This design was run with a modified .lib file in place of the original IHP SG13G2 PDK's. Gate delays, capacitances and power were changed (see the excerpt below), so these are not the results of the original IHP SG13G2. The PDK's .lef, .gds and wire RC files are unchanged.

--- config.mk ---
export PLATFORM = ihp-sg13g2
export DESIGN_NAME = mem_arbiter_flat
export DESIGN_NICKNAME = d
export VERILOG_FILES = /design/src/rtl/mem_arbiter_if.sv /design/src/rtl/mem_arbiter.sv /design/src/flat_wrapper.sv
export SDC_FILE = /design/constraint.sdc
export NUM_CORES = 1
export LEC_CHECK = 0
export ABC_AREA = 1
export ABC_CLOCK_PERIOD_IN_PS = 1100
export BUFFER_PORTS_ARGS = -buffer_cell sg13g2_buf_4
export CORE_AREA = 24 24 87 90
export CTS_BUF_LIST = sg13g2_buf_8
export DETAILED_ROUTE_END_ITERATION = 12
export DIE_AREA = 0 0 111 114
export LIB_FILES = /design/modified/sg13g2_stdcell_typ_1p20V_25C.lib
export PLACE_DENSITY = 0.8
export RECOVER_POWER = 50
export SLEW_MARGIN = 20
export SYNTH_ARGS = -nofsm -noshare
export SYNTH_HDL_FRONTEND = slang
export SYNTH_SLANG_ARGS = --single-unit
--- constraint.sdc ---
create_clock -name clk -period 1.1 [get_ports clk]
set_input_delay 0.165 -clock clk [delete_from_list [all_inputs] [get_ports clk]]
set_output_delay 0.165 -clock clk [all_outputs]
set_load 0.1 [all_outputs]
--- src/rtl/mem_arbiter_if.sv ---
// Bundle of the pipeline, loader and shared-memory signals around mem_arbiter.
// slave is the arbiter's view; master is the environment (pipeline, loader, RAM).
interface mem_arbiter_if;
   logic       p_read;
   logic       p_write;
   logic [7:0] p_addr;
   logic [7:0] p_wdata;
   logic [7:0] p_rdata;
   logic       p_stall;
   logic       l_req;
   logic       l_we;
   logic [7:0] l_addr;
   logic [7:0] l_wdata;
   logic       l_gnt;
   logic [7:0] l_rdata;
   logic       mem_re;
   logic       mem_we;
   logic [7:0] mem_addr;
   logic [7:0] mem_wdata;
   logic [7:0] mem_rdata;

   modport slave (
      input  p_read, p_write, p_addr, p_wdata,
      output p_rdata, p_stall,
      input  l_req, l_we, l_addr, l_wdata,
      output l_gnt, l_rdata,
      output mem_re, mem_we, mem_addr, mem_wdata,
      input  mem_rdata
   );

   modport master (
      output p_read, p_write, p_addr, p_wdata,
      input  p_rdata, p_stall,
      output l_req, l_we, l_addr, l_wdata,
      input  l_gnt, l_rdata,
      input  mem_re, mem_we, mem_addr, mem_wdata,
      output mem_rdata
   );
endinterface

--- src/rtl/mem_arbiter.sv ---
// Shares one 256x8 data-memory port between the CPU MEM stage and a loader/debug port.
// The pipeline has priority; a loader waiting STARVE_LIMIT cycles is forced through.
module mem_arbiter #(
   parameter int STARVE_LIMIT = 3
) (
   input  logic          clk,
   input  logic          reset,
   mem_arbiter_if.slave  bus
);

   localparam int CNT_W = (STARVE_LIMIT < 1) ? 1 : $clog2(STARVE_LIMIT + 1);
   localparam logic [CNT_W-1:0] CNT_MAX = CNT_W'(STARVE_LIMIT);

   typedef enum logic [1:0] {IDLE, WAIT, DONE} state_t;

   state_t           state, state_nxt;
   logic [CNT_W-1:0] wait_cnt, wait_cnt_nxt;
   logic             l_gnt_q;
   logic [7:0]       l_rdata_q;
   logic             p_acc;
   logic             l_sel;

   assign p_acc = bus.p_read | bus.p_write;

   // Reset gates the port so no write or stall can leak out while reset is low.
   always_comb begin
      state_nxt     = state;
      wait_cnt_nxt  = wait_cnt;
      l_sel         = 1'b0;
      bus.mem_re    = bus.p_read;
      bus.mem_we    = bus.p_write & reset;
      bus.mem_addr  = bus.p_addr;
      bus.mem_wdata = bus.p_wdata;
      bus.p_stall   = 1'b0;

      if (reset && (state != DONE) && bus.l_req && (!p_acc || (wait_cnt == CNT_MAX)))
         l_sel = 1'b1;

      if (l_sel) begin
         bus.mem_re    = ~bus.l_we;
         bus.mem_we    = bus.l_we;
         bus.mem_addr  = bus.l_addr;
         bus.mem_wdata = bus.l_wdata;
         bus.p_stall   = p_acc;
      end

      case (state)
         IDLE: begin
            if (l_sel) begin
               state_nxt    = DONE;
               wait_cnt_nxt = '0;
            end else if (bus.l_req) begin
               state_nxt    = WAIT;
               wait_cnt_nxt = CNT_W'(1);
            end
         end
         WAIT: begin
            if (l_sel) begin
               state_nxt    = DONE;
               wait_cnt_nxt = '0;
            end else if (!bus.l_req) begin
               state_nxt    = IDLE;
               wait_cnt_nxt = '0;
            end else if (wait_cnt != CNT_MAX) begin
               wait_cnt_nxt = wait_cnt + 1'b1;
            end
         end
         DONE: begin
            state_nxt    = IDLE;
            wait_cnt_nxt = '0;
         end
         default: begin
            state_nxt    = IDLE;
            wait_cnt_nxt = '0;
         end
      endcase
   end

   always_ff @(posedge clk or negedge reset) begin
      if (!reset) begin
         state     <= IDLE;
         wait_cnt  <= '0;
         l_gnt_q   <= 1'b0;
         l_rdata_q <= 8'h00;
      end else begin
         state    <= state_nxt;
         wait_cnt <= wait_cnt_nxt;
         l_gnt_q  <= l_sel;
         if (l_sel && !bus.l_we)
            l_rdata_q <= bus.mem_rdata;
      end
   end

   assign bus.p_rdata = bus.mem_rdata;
   assign bus.l_gnt   = l_gnt_q;
   assign bus.l_rdata = l_rdata_q;

endmodule

--- src/flat_wrapper.sv ---
// flat-port wrapper written by rule: the top's interface ports become plain ports
module mem_arbiter_flat 
#(
   parameter int STARVE_LIMIT = 3
)
  (clk, reset, bus_p_read, bus_p_write, bus_p_addr, bus_p_wdata, bus_p_rdata, bus_p_stall, bus_l_req, bus_l_we, bus_l_addr, bus_l_wdata, bus_l_gnt, bus_l_rdata, bus_mem_re, bus_mem_we, bus_mem_addr, bus_mem_wdata, bus_mem_rdata);
  mem_arbiter_if bus_i ();
  input  logic clk;
  input  logic reset;
  input wire logic [$bits(bus_i.p_read)-1:0] bus_p_read;
  input wire logic [$bits(bus_i.p_write)-1:0] bus_p_write;
  input wire logic [$bits(bus_i.p_addr)-1:0] bus_p_addr;
  input wire logic [$bits(bus_i.p_wdata)-1:0] bus_p_wdata;
  output wire logic [$bits(bus_i.p_rdata)-1:0] bus_p_rdata;
  output wire logic [$bits(bus_i.p_stall)-1:0] bus_p_stall;
  input wire logic [$bits(bus_i.l_req)-1:0] bus_l_req;
  input wire logic [$bits(bus_i.l_we)-1:0] bus_l_we;
  input wire logic [$bits(bus_i.l_addr)-1:0] bus_l_addr;
  input wire logic [$bits(bus_i.l_wdata)-1:0] bus_l_wdata;
  output wire logic [$bits(bus_i.l_gnt)-1:0] bus_l_gnt;
  output wire logic [$bits(bus_i.l_rdata)-1:0] bus_l_rdata;
  output wire logic [$bits(bus_i.mem_re)-1:0] bus_mem_re;
  output wire logic [$bits(bus_i.mem_we)-1:0] bus_mem_we;
  output wire logic [$bits(bus_i.mem_addr)-1:0] bus_mem_addr;
  output wire logic [$bits(bus_i.mem_wdata)-1:0] bus_mem_wdata;
  input wire logic [$bits(bus_i.mem_rdata)-1:0] bus_mem_rdata;
  assign bus_i.p_read = bus_p_read;
  assign bus_i.p_write = bus_p_write;
  assign bus_i.p_addr = bus_p_addr;
  assign bus_i.p_wdata = bus_p_wdata;
  assign bus_p_rdata = bus_i.p_rdata;
  assign bus_p_stall = bus_i.p_stall;
  assign bus_i.l_req = bus_l_req;
  assign bus_i.l_we = bus_l_we;
  assign bus_i.l_addr = bus_l_addr;
  assign bus_i.l_wdata = bus_l_wdata;
  assign bus_l_gnt = bus_i.l_gnt;
  assign bus_l_rdata = bus_i.l_rdata;
  assign bus_mem_re = bus_i.mem_re;
  assign bus_mem_we = bus_i.mem_we;
  assign bus_mem_addr = bus_i.mem_addr;
  assign bus_mem_wdata = bus_i.mem_wdata;
  assign bus_i.mem_rdata = bus_mem_rdata;
  mem_arbiter #(.STARVE_LIMIT(STARVE_LIMIT)) u_core (.clk(clk), .reset(reset), .bus(bus_i));
endmodule
--- ihp-sg13g2_excerpts/config.mk ---
# From ihp-sg13g2/config.mk (excerpt)
# A value set with ?= is a default, which the design's own settings replace.
export DONT_USE_CELLS += \
sg13g2_lgcp_1 \
sg13g2_sighold \
sg13g2_slgcp_1 \
sg13g2_dfrbp_2
export IO_PLACER_V ?= Metal2
export IO_PLACER_H ?= Metal3
export MIN_ROUTING_LAYER    ?= Metal2
export MAX_ROUTING_LAYER    ?= Metal5
--- ihp-sg13g2_excerpts/tech.lef ---
# From ihp-sg13g2/lef/sg13g2_tech.lef (excerpt)
LAYER Metal2
  TYPE ROUTING ;
  DIRECTION VERTICAL ;
  PITCH 0.48 ;
  WIDTH 0.20 ;
END Metal2
LAYER Metal3
  TYPE ROUTING ;
  DIRECTION HORIZONTAL ;
  PITCH 0.42 ;
  WIDTH 0.20 ;
END Metal3
LAYER Metal4
  TYPE ROUTING ;
  DIRECTION VERTICAL ;
  PITCH 0.48 ;
  WIDTH 0.20 ;
END Metal4
LAYER Metal5
  TYPE ROUTING ;
  DIRECTION HORIZONTAL ;
  PITCH 0.42 ;
  WIDTH 0.20 ;
END Metal5
# From ihp-sg13g2/lef/sg13g2_stdcell.lef (excerpt)
SITE CoreSite
  CLASS CORE ;
  SIZE 0.48 BY 3.78 ;
END CoreSite
--- ihp-sg13g2_excerpts/setRC.tcl ---
# From ihp-sg13g2/setRC.tcl (excerpt)
# Resistance in kohm and capacitance in pF, per um of wire. Final timing uses extracted values instead.
set_layer_rc -layer Metal2 -resistance 2.53519E-03 -capacitance 1.69121E-04
set_layer_rc -layer Metal3 -resistance 1.54329E-03 -capacitance 1.82832E-04
set_layer_rc -layer Metal4 -resistance 6.31424E-04 -capacitance 1.66454E-04
set_layer_rc -layer Metal5 -resistance 6.84051E-04 -capacitance 8.57431E-05
set_wire_rc -signal -resistance 2.07259E-03 -capacitance 1.73072E-04
set_wire_rc -clock -resistance 2.48603E-03 -capacitance 1.44812E-04
--- ihp-sg13g2_excerpts/modified/cells.lib ---
/* Modified .lib (not the original IHP SG13G2 values) */
/* Excerpt of the modified library that the flow read. It holds, for a selection of cell families,
   the type with the most instances after synthesis of the first run. It also covers part of the
   worst setup path after synthesis of the first run. Delay tables are given for some arcs of that
   path, cut to the rows and columns near its slews and loads. Of an arc's conditions, only those
   that set its delay on the path are kept. Further tables are examples, with their first few index
   points only. Everything else is left out. */
/* /design/modified/sg13g2_stdcell_typ_1p20V_25C.lib (modified) */
library (sg13g2_stdcell_typ_1p20V_25C) {
  delay_model : table_lookup;
  capacitive_load_unit (1,pf);
  leakage_power_unit : "1pW";
  time_unit : "1ns";
  voltage_unit : "1V";
  input_threshold_pct_fall : 50;
  input_threshold_pct_rise : 50;
  nom_voltage : 1.2;
  output_threshold_pct_fall : 50;
  output_threshold_pct_rise : 50;
  slew_lower_threshold_pct_fall : 20;
  slew_lower_threshold_pct_rise : 20;
  slew_upper_threshold_pct_fall : 80;
  slew_upper_threshold_pct_rise : 80;
  power_lut_template (POWER_7x7ds1) {
    variable_1 : input_transition_time;
    variable_2 : total_output_net_capacitance;
  }
  lu_table_template (TIMING_DELAY_7x7ds1) {
    variable_1 : input_net_transition;
    variable_2 : total_output_net_capacitance;
  }
  power_lut_template (passive_POWER_7x1ds1) {
    variable_1 : input_transition_time;
  }
  cell (sg13g2_a21oi_1) {
    area : 9.072;
    cell_leakage_power : 61.8176;
    pin (Y) {
      direction : "output";
      function : "!((A1*A2)+B1)";
      timing () {
        related_pin : "B1";
        timing_sense : negative_unate;
        timing_type : combinational;
        when : "(A1 * !A2)";
        cell_rise (TIMING_DELAY_7x7ds1) {
          index_1 ("0.0186, 0.0966, 0.174");
          index_2 ("0.039, 0.0648, 0.108");
          values ( \
            "0.297991, 0.463714, 0.740934", \
            "0.337379, 0.503613, 0.781278", \
            "0.375731, 0.541916, 0.81981" \
          );
        }
      }
    }
    pin (A1) {
      direction : "input";
      capacitance : 0.00400851;
    }
    pin (A2) {
      direction : "input";
      capacitance : 0.00405582;
    }
    pin (B1) {
      direction : "input";
      capacitance : 0.00382813;
    }
  }
  cell (sg13g2_and2_1) {
    area : 9.072;
    cell_leakage_power : 86.6943;
    pin (X) {
      direction : "output";
      function : "(A*B)";
      timing () {
        related_pin : "A";
        timing_sense : positive_unate;
        timing_type : combinational;
        cell_fall (TIMING_DELAY_7x7ds1) {
          index_1 ("0.0186, 0.0966");
          index_2 ("0.001, 0.0234");
          values ( \
            "0.0451044, 0.0898384", \
            "0.07195, 0.117799" \
          );
        }
      }
    }
    pin (A) {
      direction : "input";
      capacitance : 0.0022883;
    }
    pin (B) {
      direction : "input";
      capacitance : 0.00228251;
    }
  }
  cell (sg13g2_buf_1) {
    area : 7.2576;
    cell_leakage_power : 77.2219;
    pin (X) {
      direction : "output";
      function : "A";
    }
    pin (A) {
      direction : "input";
      capacitance : 0.00203705;
    }
  }
  cell (sg13g2_buf_8) {
    area : 23.5872;
    pin (X) {
      direction : "output";
      function : "A";
      timing () {
        related_pin : "A";
        timing_sense : positive_unate;
        timing_type : combinational;
        cell_fall (TIMING_DELAY_7x7ds1) {
          index_1 ("0.0186, 0.0966, 0.174");
          index_2 ("0.001, 0.1872, 0.312");
          values ( \
            "0.0529543, 0.108011, 0.138014", \
            "0.0841663, 0.140239, 0.170292", \
            "0.104947, 0.162837, 0.192903" \
          );
        }
      }
    }
    pin (A) {
      direction : "input";
      capacitance : 0.0077092;
    }
  }
  cell (sg13g2_dfrbpq_1) {
    area : 48.9888;
    cell_leakage_power : 285.889;
    pin (Q) {
      direction : "output";
      function : "IQ";
      timing () {
        related_pin : "CLK";
        timing_sense : non_unate;
        timing_type : rising_edge;
        cell_fall (TIMING_DELAY_7x7ds1) {
          index_1 ("0.0186, 0.0966");
          index_2 ("0.001, 0.0234, 0.039");
          values ( \
            "0.155828, 0.211209, 0.246168", \
            "0.193813, 0.249322, 0.284419" \
          );
        }
      }
    }
    pin (CLK) {
      direction : "input";
      capacitance : 0.00285277;
      internal_power () {
        rise_power (passive_POWER_7x1ds1) {
          index_1 ("0.0186, 0.0966");
          values ( \
            "0.0148027, 0.0142851" \
          );
        }
      }
    }
    pin (D) {
      direction : "input";
      capacitance : 0.00146221;
    }
    pin (RESET_B) {
      direction : "input";
      capacitance : 0.00523926;
    }
    ff (IQ,IQN) {
      clear : "RESET_B'";
      clocked_on : "CLK";
      next_state : "D";
    }
  }
  cell (sg13g2_inv_1) {
    area : 5.4432;
    cell_leakage_power : 40.322;
    pin (Y) {
      direction : "output";
      function : "!(A)";
    }
    pin (A) {
      direction : "input";
      capacitance : 0.00263805;
    }
  }
  cell (sg13g2_inv_8) {
    area : 18.144;
    pin (Y) {
      direction : "output";
      function : "!(A)";
      timing () {
        related_pin : "A";
        timing_sense : negative_unate;
        timing_type : combinational;
        cell_rise (TIMING_DELAY_7x7ds1) {
          index_1 ("0.0186, 0.0966, 0.174");
          index_2 ("0.001, 0.1872");
          values ( \
            "0.0204146, 0.105785", \
            "0.037562, 0.158769", \
            "0.0457541, 0.200829" \
          );
        }
      }
    }
    pin (A) {
      direction : "input";
      capacitance : 0.0206546;
    }
  }
  cell (sg13g2_mux2_1) {
    area : 18.144;
    cell_leakage_power : 135.486;
    pin (X) {
      direction : "output";
      function : "(!S*A0)+(S*A1)";
      timing () {
        related_pin : "A0";
        timing_sense : positive_unate;
        timing_type : combinational;
        cell_rise (TIMING_DELAY_7x7ds1) {
          index_1 ("0.0186, 0.0966");
          index_2 ("0.001, 0.0234, 0.039");
          values ( \
            "0.0878716, 0.166418, 0.21579", \
            "0.127371, 0.206288, 0.255768" \
          );
        }
      }
      internal_power () {
        related_pin : "S";
        rise_power (POWER_7x7ds1) {
          index_1 ("0.0186, 0.0966, 0.174");
          index_2 ("0.001, 0.0234");
          values ( \
            "0.00744295, 0.00775504", \
            "0.00736805, 0.00766432", \
            "0.00734247, 0.00758068" \
          );
        }
      }
    }
    pin (A0) {
      direction : "input";
      capacitance : 0.00342008;
    }
    pin (A1) {
      direction : "input";
      capacitance : 0.00354807;
    }
    pin (S) {
      direction : "input";
      capacitance : 0.00621188;
    }
  }
  cell (sg13g2_nand2_1) {
    area : 7.2576;
    cell_leakage_power : 35.7481;
    pin (Y) {
      direction : "output";
      function : "!(A*B)";
      timing () {
        related_pin : "A";
        timing_sense : negative_unate;
        timing_type : combinational;
        cell_rise (TIMING_DELAY_7x7ds1) {
          index_1 ("0.0186, 0.0966, 0.174");
          index_2 ("0.001, 0.0234");
          values ( \
            "0.0327139, 0.125079", \
            "0.0629361, 0.186499", \
            "0.0780182, 0.235164" \
          );
        }
      }
    }
    pin (A) {
      direction : "input";
      capacitance : 0.00279935;
    }
    pin (B) {
      direction : "input";
      capacitance : 0.00288878;
    }
  }
  cell (sg13g2_nor2_1) {
    area : 7.2576;
    cell_leakage_power : 31.5109;
    pin (Y) {
      direction : "output";
      function : "!(A+B)";
      timing () {
        related_pin : "B";
        timing_sense : negative_unate;
        timing_type : combinational;
        cell_rise (TIMING_DELAY_7x7ds1) {
          index_1 ("0.0186, 0.0966");
          index_2 ("0.001, 0.0234");
          values ( \
            "0.036507, 0.172921", \
            "0.0600678, 0.209284" \
          );
        }
      }
      internal_power () {
        related_pin : "B";
        rise_power (POWER_7x7ds1) {
          index_1 ("0.0186, 0.0966, 0.174");
          index_2 ("0.001, 0.0234, 0.039");
          values ( \
            "0.00150292, 0.00178403, 0.00178571", \
            "0.00144679, 0.0016136, 0.0016375", \
            "0.00155047, 0.00159872, 0.00161153" \
          );
        }
      }
    }
    pin (A) {
      direction : "input";
      capacitance : 0.00386166;
    }
    pin (B) {
      direction : "input";
      capacitance : 0.00370721;
    }
  }
  cell (sg13g2_o21ai_1) {
    area : 9.072;
    cell_leakage_power : 62.0536;
    pin (Y) {
      direction : "output";
      function : "!((A1+A2)*B1)";
      timing () {
        related_pin : "A1";
        timing_sense : negative_unate;
        timing_type : combinational;
        cell_rise (TIMING_DELAY_7x7ds1) {
          index_1 ("0.0186, 0.0966");
          index_2 ("0.001, 0.0234");
          values ( \
            "0.0561469, 0.187847", \
            "0.0800926, 0.215067" \
          );
        }
      }
    }
    pin (A1) {
      direction : "input";
      capacitance : 0.00445045;
    }
    pin (A2) {
      direction : "input";
      capacitance : 0.00440959;
    }
    pin (B1) {
      direction : "input";
      capacitance : 0.00423671;
    }
  }
}
The following results are with the modified .lib, not the original.
## Cells and area after synthesis of the first run, for the excerpt's cell types

Instances and area:

| cell type | count | total area (um^2) |
|---|---|---|
| nor2_1 | 22 | 159.7 |
| mux2_1 | 16 | 290.3 |
| dfrbpq_1 | 13 | 636.9 |
| buf_1 | 9 | 65.3 |
| o21ai_1 | 6 | 54.4 |
| nand2_1 | 4 | 29.0 |
| a21oi_1 | 3 | 27.2 |
| and2_1 | 3 | 27.2 |
| inv_1 | 3 | 16.3 |
| buf_8 | 2 | 47.2 |
| inv_8 | 1 | 18.1 |
| other types (5) | 14 | 136.1 |
| total | 96 | 1,507.8 |

## Worst setup path after synthesis of the first run, arc by arc

Ideal clock, no wire load.

| start of the path | value |
|---|---|
| kind | flip-flop to output port |
| clock arrival at the launching flip-flop | 0.0000 ns |

Arc by arc:

| cell type | timing arc | edges | input slew (ns) | load capacitance (pF) | cell delay (ns) | output arrival (ns) |
|---|---|---|---|---|---|---|
| dfrbpq_1 | CLK -> Q | rise -> fall | 0.0000 | 0.0128 | 0.1758 | 0.1758 |
| and2_1 | A -> X | fall -> fall | 0.0487 | 0.0062 | 0.0660 | 0.2418 |
| nor2_1 | B -> Y | fall -> rise | 0.0246 | 0.0165 | 0.1331 | 0.3749 |
| nor2_2 | A -> Y | rise -> fall | 0.1564 | 0.0076 | 0.0779 | 0.4528 |
| buf_8 | A -> X | fall -> fall | 0.0499 | 0.0771 | 0.0882 | 0.5409 |
| inv_8 | A -> Y | fall -> rise | 0.0376 | 0.0221 | 0.0353 | 0.5762 |
| nor2_2 | B -> Y | rise -> fall | 0.0279 | 0.0326 | 0.0649 | 0.6411 |
| a21oi_1 | B1 -> Y | fall -> rise | 0.0904 | 0.1000 | 0.7266 | 1.3677 |

| at the end point | value |
|---|---|
| arrival | 1.3677 ns |
| required time | 0.9350 ns |
| path slack | -0.4327 ns |

The following results are with the modified .lib, not the original.
==> results.toml, run 1 <==
[outcome]
run_status = "complete, but fails checks"
violations = "negative setup slack"

[pwr]
p_total_mw = 2.495
switchingPower_mw = 0.9302
powerDensity_nw_per_um2 = 839.6
leakage_nw = 59.02
pwr-share-comb = 0.436
switching_share = 0.3728
power_frac_seq = 0.444
ir_worst_vdd_uv = 6187
p_int_mw = 1.565
pwr-share-clk = 0.120

[yosys]
ys_seq_area_frac = 0.4224
synth_warnings = 1
synth_compound_area_frac = 0.05415
synthXorXnorAreaFrac = 0
ys_top_cells_by_area = "dfrbpq_1 (42%), mux2_1 (19%), nor2_1 (11%)"
synth_ff_type = "dfrbpq_1"
avgSynthCellArea_um2 = 15.71
yosys.area_share.simple = 0.2190
synthMuxAreaShare = 0.1925
synth_area_um2 = 1508
yosysTopAreaCell = "dfrbpq_1"
ys_seq_elements = 13
synth_top_area_share = 0.4224
synth_most_common_cell = "nor2_1"
synth_cell_type_count = 16
synthTopCellsByCount = "nor2_1 (22), mux2_1 (16), dfrbpq_1 (13)"
synthCells = 96
synth_nets = 142
synth_comb_area_leader = "simple AND/OR/NAND/NOR gates"

[timing]
slew_viol_final = 0
drv_fanout = 0
rsz0062_at_grt = "yes"
post-route-period-util = 1.054
setup_viol = 18
finalCriticalPeriod_ns = 1.160
layout_setup_ws_ns = -0.05966
tns_ns = -0.7728
skew_ns = 0.0008159
hold_viol_final = 0
worst_slew_pin_slew_ns = 0.3782
whs_ns = 0.2732
max_slew_margin = 0.8492
fmax_mhz = 862.3

[route]
vias_per_cell = 5.132
drt-total-wl_mm = 5.963
wire_per_inst_um = 31.38
drtIter0Drc = 51
vias = 975
ant_nets = 0
route.detailed.drc = 0
firstDrtPassIters = 4

[worst_hold_path]
min_from = "bus_mem_rdata[1]"
min_path_cells = 3
hold_path_class = "in -> reg"
min_to = "u_core.bus.l_rdata[1]$_DFFE_PN0P_"

[clock_network]
cts_sinks = 13
cts_root_buf = "buf_8"
path_clk_slew_ns = 0.02
clockBufferDepth = 2
cts_tree = "done"
cts_hold_buf = 0
clk-insertion-delay-late_ns = 0.10
cts_made_buffers = 3
h-tree-depth = 1

[grt]
grt_pass1_vias = 1057
use_metal2 = 0.1693
gr-total-overflow = 0
use_metal3 = 0.1017
antenna_found_initial = 0
grt_max_degree = 9
top_usage_layer = "Metal2"
grt_usage = 0.06598
grt_pass1_wl_mm = 8.532
grt_util_metal4 = 0.002314

[floorplanning]
start_util = 0.3965
rows = 16
die_h_um = 114
dieArea_um2 = 12650
die_w_um = 111
core_um2 = 3803
tapCellCount = 0
io_pins = 82

[cells_and_area]
antenna_cells = 0
utilization = 0.7815
final_nets = 237
drive_gt1_frac = 0.5368
areaGrowthSynthToFinish_pct = 97.11
final_area_um2 = 2972

[flow_run]
maxCapViolCount = 0

[placed_design]
post_dp_cell_area_um2 = 2742
portBuffers = 81
dp_hpwl_mm = 5.048
place_congestion = 0.6358

[critical_path]
worst_ep_arrival_time_ns = 0.99
cp-end-kind = "primary output"
rr_endpoint = "u_core.bus.l_rdata[2]$_DFFE_PN0P_"
crit_required_ns = 0.94
start_kind = "flop"
reg2reg_from = "u_core.state[1]$_DFFE_PN0P_"
cp_max_fo = 8
path_class = "reg -> out"
ff2ff_setup_slack_ns = 0.07
reg2reg_depth = 8
==> registers in the layout, indices dropped and copies added (netlist names) <==
signal and count:
u_core.bus.l_gnt 1, u_core.bus.l_rdata 8, u_core.wait_cnt 2, u_core.state 2
==> cell type report <==
type                       count  area (um2)
timing repair buffer         102        1457
fill                         156       831.0
multi-input combinational     66       754.8
sequential                    13       638.7
clock buffer                   3       70.76
inverter                       5       45.36
clock inverter                 1       5.443
==> routing by layer <==
layer / routed length (um) / part of all wire
Metal2: 3086 / 0.52
Metal3: 2728 / 0.46
Metal4: 148 / 0.025
Metal5: 0 / 0
==> power by group through the flow <==
stage,Clock [mW],Sequential [mW],Combinational (mW)
finish,0.299,1.11,1.09
global route,0.322,1.12,1.13
CTS,0.304,1.11,1.13
detailed placement,0,1.12,1.07
global placement,0,1.11,1.06
floorplan,0,1.47,0.385
==> worst max-delay path by stage <==
stage                     slack, ns                           start                                end  depth (start not counted)
after floorplan               -0.29     u_core.state[1]$_DFFE_PN0P_                         bus_mem_re                          7
after global placement         0.02                       bus_l_req                    bus_mem_addr[2]                          7
after detailed placement     -0.006                       bus_l_req  u_core.bus.l_rdata[6]$_DFFE_PN0P_                         10
after CTS                     -0.03  u_core.wait_cnt[1]$_DFFE_PN0P_                    bus_mem_addr[2]                          6
after global routing          -0.12     u_core.state[1]$_DFFE_PN0P_                   bus_mem_wdata[2]                          6
final                         -0.06     u_core.state[1]$_DFFE_PN0P_                   bus_mem_wdata[2]                          6
==> logic make-up (layout without fill, tap and decap cells) <==
group,after synthesis,in the layout
AO/OA/AOI/OAI,9,9
buffers and inverters,17,111
flip-flops,13,13
multiplexers,16,16
AND/OR/NAND/NOR,41,41
==> worst max-delay path, stage by stage (launching register included) <==
cell and delay (ns):
dfrbpq_2 0.19, inv_4 0.04, o21ai_1 0.09, nor2_2 0.14
buf_8 0.11, mux2_2 0.22, buf_8 0.10
==> repair_timing <==
action                     in CTS  in global routing
cloned                          0                  0
setup endpoints to repair      19                 27
resized for setup              20                  6
setup buffers                   4                  3
pin swaps                       2                  2
==> stage by stage <==
| stage | setup slack (ns) | cells |
|---|---|---|
| after floorplan | -0.2866 | 96 |
| after global placement | 0.02033 | 180 |
| after detailed placement | -0.005799 | 180 |
| after CTS | -0.03198 | 188 |
| after global routing | -0.1154 | 190 |
| final | -0.05966 | 190 |
==> cell usage in the layout, fill, tap and decap left out, drive strengths merged <==
cell      n
o21ai     6
and2      3
nand2     4
buf     105
nor3      8
nand2b    1
dfrbpq   13
a21oi     3
nor2     25
mux2     16
inv       6
(Power assumes the default switching activity.)
==> run 2: changes to the inputs <==
- CELL_PAD_IN_SITES_DETAIL_PLACEMENT: unset -> 0
- CELL_PAD_IN_SITES_GLOBAL_PLACEMENT: unset -> 1
- CORE_AREA: 24 24 87 90 -> unset
- CORE_MARGIN: unset -> 24
- CORE_UTILIZATION: unset -> 29
- DIE_AREA: 0 0 111 114 -> unset
- PLACE_DENSITY: 0.8 -> 0.84
The following results are with the modified .lib, not the original.
==> results.toml, run 2 (synthesis gave the netlist of run 1 again) <==
[clock_network]
cts_made_buffers = 3
clk-insertion-delay-late_ns = 0.11
cts_sinks = 13
cts_root_buf = "buf_8"
path_clk_slew_ns = 0.03
clockBufferDepth = 2
h-tree-depth = 1
cts_hold_buf = 0
cts_tree = "done"

[floorplanning]
rows = 18
io_pins = 82
die_h_um = 120.1
tapCellCount = 0
die_w_um = 120.1
core_um2 = 4899
dieArea_um2 = 14430
start_util = 0.3078

[pwr]
leakage_nw = 102.0
powerDensity_nw_per_um2 = 843.3
p_total_mw = 2.518
ir_worst_vdd_uv = 4770

[timing]
skew_ns = 0.002937
whs_ns = 0.2707
finalCriticalPeriod_ns = 1.158
drv_fanout = 0
layout_setup_ws_ns = -0.05847
rsz0062_at_grt = "yes"
worst_slew_pin_slew_ns = 0.3718
setup_viol = 18
post-route-period-util = 1.053
hold_viol_final = 0
max_slew_margin = 0.8517
fmax_mhz = 863.2
slew_viol_final = 0

[grt]
grt_pass1_vias = 996
grt_usage = 0.05435
grt_max_degree = 9
gr-total-overflow = 0
antenna_found_initial = 0
grt_pass1_wl_mm = 8.172

[placed_design]
place_congestion = 0.6545
portBuffers = 81
dp_hpwl_mm = 5.135

[route]
wl_metal3_mm = 2.660
firstDrtPassIters = 2
route.detailed.drc = 0
wire_per_inst_um = 30.87
vias_per_cell = 4.963
ant_nets = 0
wl_metal4_um = 85
drt-total-wl_mm = 5.834
highest_layer = "Metal4"
drtIter0Drc = 79
wl_metal2_mm = 3.088
vias = 938

[critical_path]
cp_max_fo = 8
cp-end-kind = "primary output"
reg2reg_depth = 9
crit_required_ns = 0.94
worst_ep_arrival_time_ns = 0.99
path_class = "reg -> out"
start_kind = "flop"

[cells_and_area]
areaGrowthSynthToFinish_pct = 98.07
antenna_cells = 0
drive_gt1_frac = 0.5450
final_common_cell = "buf_4"
largest_reg_flops = 8
final_nets = 236
layout_common_cells = "buf_4 (50), buf_1 (28), buf_8 (24)"

[flow_run]
maxCapViolCount = 0

[outcome]
violations = "negative setup slack"
run_status = "complete, but fails checks"

[worst_hold_path]
hold_path_class = "in -> reg"
min_path_cells = 3
==> run 2: path summary, 6_finish.rpt <==
path	from	endpoint	slack [ns]
max in group asynchronous	reset	u_core.bus.l_rdata[4]$_DFFE_PN0P_	0.45
setup reg to reg	u_core.state[1]$_DFFE_PN0P_	u_core.bus.l_rdata[4]$_DFFE_PN0P_	0.05
hold / removal	bus_mem_rdata[5]	u_core.bus.l_rdata[5]$_DFFE_PN0P_	0.27
setup / recovery	u_core.state[1]$_DFFE_PN0P_	bus_mem_addr[5]	-0.06
hold reg to reg	u_core.state[1]$_DFFE_PN0P_	u_core.state[1]$_DFFE_PN0P_	0.28
min in group asynchronous	reset	u_core.state[1]$_DFFE_PN0P_	0.40
==> run 2: where the power goes <==
| group | internal, mW | switching, mW |
|---|---|---|
| Clock | 0.188 | 0.116 |
| Sequential | 1.07 | 0.0446 |
| Combinational | 0.325 | 0.777 |
| Total | 1.58 | 0.938 |
==> run 2: cell type report <==
type / count / area [um2]
multi-input combinational: 66 / 745.7
timing repair buffer: 101 / 1479
clock buffer: 3 / 70.76
clock inverter: 1 / 5.443
inverter: 5 / 45.36
fill: 259 / 1912
sequential: 13 / 640.5
==> run 2: metrics by stage <==
stage / util / area (um2) / worst slack, ns / instances / setup TNS [ns]
after floorplan: - / 1580 / -0.2866 / 96 / -0.4435
after global placement: 0.5596 / 2742 / 0.02014 / 180 / 0
after detailed placement: 0.5596 / 2742 / -0.05739 / 180 / -0.4267
after CTS: 0.6137 / 3006 / -0.04477 / 187 / -0.6369
after global routing: 0.6096 / 2987 / -0.1235 / 189 / -1.816
final: 0.6096 / 2987 / -0.05847 / 189 / -0.8033
==> run 2: timing repair <==
| item | CTS | global route |
|---|---|---|
| setup endpoints to repair | 20 | 27 |
| setup buffers | 3 | 2 |
| resized for setup | 20 | 7 |
| pin swaps | 3 | 4 |
| hold endpoints to repair | 0 | 0 |
==> run 2: routing by layer <==
layer,GRT usage,vias up
Metal5,0,-
Metal4,0,0
Metal3,0.08554,13
Metal2,0.1377,421
Metal1,-,504
==> run 2: worst max-delay path, cell delays in order (launching register included) <==
cell	delay, ns
dfrbpq_2	0.19
inv_4	0.04
o21ai_1	0.08
nor2_2	0.15
buf_8	0.11
mux2_2	0.23
buf_16	0.09
==> run 3: changes to the inputs <==
- ABC_AREA: 1 -> unset
- CORE_UTILIZATION: 29 -> 28
- PLACE_DENSITY: 0.84 -> 0.82
The following results are with the modified .lib, not the original.
==> results.toml, run 3 <==
[pwr]
switching_share = 0.3593
ir_worst_vdd_uv = 2071
switchingPower_mw = 0.9188
leakage_nw = 99.21
pwr-share-clk = 0.115
powerDensity_nw_per_um2 = 854.3
pwr-share-comb = 0.441
p_int_mw = 1.639
power_frac_seq = 0.444
p_total_mw = 2.557

[clock_network]
path_clk_slew_ns = 0.02
h-tree-depth = 1
cts_tree = "done"
clk-insertion-delay-late_ns = 0.10
cts_hold_buf = 0
cts_sinks = 13
cts_made_buffers = 3
cts_root_buf = "buf_8"
clockBufferDepth = 2

[yosys]
synth_nets = 124
synth_cell_type_count = 18
synth_ff_type = "dfrbpq_1"
ys_seq_elements = 13
ys_top_cells_by_area = "dfrbpq_1 (45%), mux2_1 (30%), buf_1 (4.1%)"
synth_warnings = 1
yosysTopAreaCell = "dfrbpq_1"
synthCells = 78
synthTopCellsByCount = "mux2_1 (24), dfrbpq_1 (13), buf_1 (8)"
synth_top_area_share = 0.4454
synth_area_um2 = 1430
avgSynthCellArea_um2 = 18.33
ys_seq_area_frac = 0.4454
synth_most_common_cell = "mux2_1"

[grt]
grt_pass1_vias = 1041
grt_usage = 0.05537
gr-total-overflow = 0
grt_pass1_wl_mm = 8.265
antenna_found_initial = 0
grt_max_degree = 9

[route]
ant_nets = 0
wire_per_inst_um = 31.38
route.detailed.drc = 0
vias_per_cell = 4.849
vias = 868
firstDrtPassIters = 4
drt-total-wl_mm = 5.617
drtIter0Drc = 40

[floorplanning]
die_h_um = 119.5
start_util = 0.2958
core_um2 = 4834
dieArea_um2 = 14270
die_w_um = 119.5
rows = 18
tapCellCount = 0
io_pins = 82

[worst_hold_path]
hold_path_class = "in -> reg"
min_from = "bus_mem_rdata[5]"

[cells_and_area]
layout.cells.non_filler = 179
areaGrowthSynthToFinish_pct = 109.4
layout_common_cells = "buf_4 (51), buf_1 (31), buf_8 (26)"
final_area_um2 = 2994
largest_reg_flops = 8
final_nets = 226
antenna_cells = 0
final_common_cell = "buf_4"
n_fill_cell = 256
drive_gt1_frac = 0.5810

[critical_path]
reg2reg_from = "u_core.wait_cnt[0]$_DFFE_PN0P_"
worst_ep_arrival_time_ns = 1.07
ff2ff_setup_slack_ns = -0.06
path_class = "reg -> out"
crit_required_ns = 0.94
worstSetupStartpoint = "u_core.wait_cnt[0]$_DFFE_PN0P_"
cp_max_fo = 8
start_kind = "flop"
cp-end-kind = "primary output"

[timing]
worst_slew_pin_slew_ns = 0.3682
skew_ns = 0.0007507
finalCriticalPeriod_ns = 1.232
drv_fanout = 0
rsz0062_at_grt = "yes"
max_slew_margin = 0.8531
setup_viol = 27
tns_ns = -2.466
layout_setup_ws_ns = -0.1319
post-route-period-util = 1.120
slew_viol_final = 0
fmax_mhz = 811.8
hold_viol_final = 0

[placed_design]
place_congestion = 0.5986
dp_hpwl_mm = 4.858
portBuffers = 81
dp.cells = 164
post_dp_cell_area_um2 = 2687

[outcome]
violations = "negative setup slack"
run_status = "complete, but fails checks"

[flow_run]
maxCapViolCount = 0
-- run 3: cell types whose count changed in the layout (fill, tap and decap cells not counted), moves of 3 or more --
| cell | change |
|---|---|
| buf_1 | +3 |
| buf_2 | +3 |
| nor2_2 | -5 |
| nor2_1 | -15 |
| mux2_1 | +8 |
| o21ai_1 | -3 |
| nor3_1 | -6 |
-- run 3: path summary, 6_finish.rpt --
check,cells after the start,endpoint
setup / recovery,6,bus_mem_wdata[6]
hold / removal,2,u_core.bus.l_rdata[5]$_DFFE_PN0P_
setup reg to reg,8,u_core.bus.l_rdata[6]$_DFFE_PN0P_
hold reg to reg,1,u_core.bus.l_rdata[0]$_DFFE_PN0P_
max in group asynchronous,3,u_core.bus.l_rdata[1]$_DFFE_PN0P_
min in group asynchronous,2,u_core.bus.l_gnt$_DFF_PN0_
-- run 3: cell type report --
cell class	count	area, um2	share of cell area
Clock buffer	3	70.76	0.02364
Inverter	4	21.77	0.007273
Timing Repair Buffer	109	1544	0.5158
Sequential cell	13	640.5	0.2139
Clock inverter	1	5.443	0.001818
Multi-Input combinational cell	49	711.2	0.2376
-- run 3: timing repair --
item / CTS / global route
pin swaps: 3 / 6
gates resized for setup: 29 / 4
endpoints found under the setup margin: 25 / 30
setup buffers: 15 / 2
hold endpoints to repair: 0 / 0
-- run 3: through the flow --
| stage | worst slack, ns | utilization | hold slack [ns] |
|---|---|---|---|
| 3_3_place_gp | -0.08152 | 0.5559 | 0.3307 |
| 3_5_place_dp | -0.08400 | 0.5559 | 0.3330 |
| 5_1_grt | -0.2064 | 0.6194 | 0.2614 |
| 6_report | -0.1319 | 0.6194 | 0.2595 |
| 2_1_floorplan | -0.1913 | - | 0.2630 |
| 4_1_cts | -0.1138 | 0.6438 | 0.2584 |
-- run 3: logic make-up (layout without fill, tap and decap cells) --
logic type             count (synthesis)  after routing  share of synthesized area
AO/OA/AOI/OAI                          7              7                    0.05327
buffers and inverters                 16            117                    0.08883
flip-flops                            13             13                     0.4454
multiplexers                          24             24                     0.3046
AND/OR/NAND/NOR                       18             18                     0.1079
-- run 3: metal layers --
| layer | vias up | wire length, um | track usage |
|---|---|---|---|
| Metal1 | 474 | - | - |
| Metal2 | 388 | 2741 | 0.1274 |
| Metal3 | 6 | 2846 | 0.09726 |
| Metal4 | 0 | 28 | 0 |
| Metal5 | - | 0 | 0 |
-- run 3: power groups by stage --
stage	Clock, mW	Combinational, mW	Sequential, mW
final	0.295	1.13	1.13
after global routing	0.317	1.18	1.15
after detailed placement	0	1.08	1.14
after global placement	0	1.07	1.14
after CTS	0.302	1.18	1.14
after floorplan	0	0.371	1.51
-- run 3: worst max-delay path, cell delays in order, from the launching register on --
cell and delay (ns):
dfrbpq_2 0.19, nand2_2 0.09, a221oi_1 0.16, buf_2 0.13, buf_8 0.09, mux2_2 0.21, buf_8 0.10
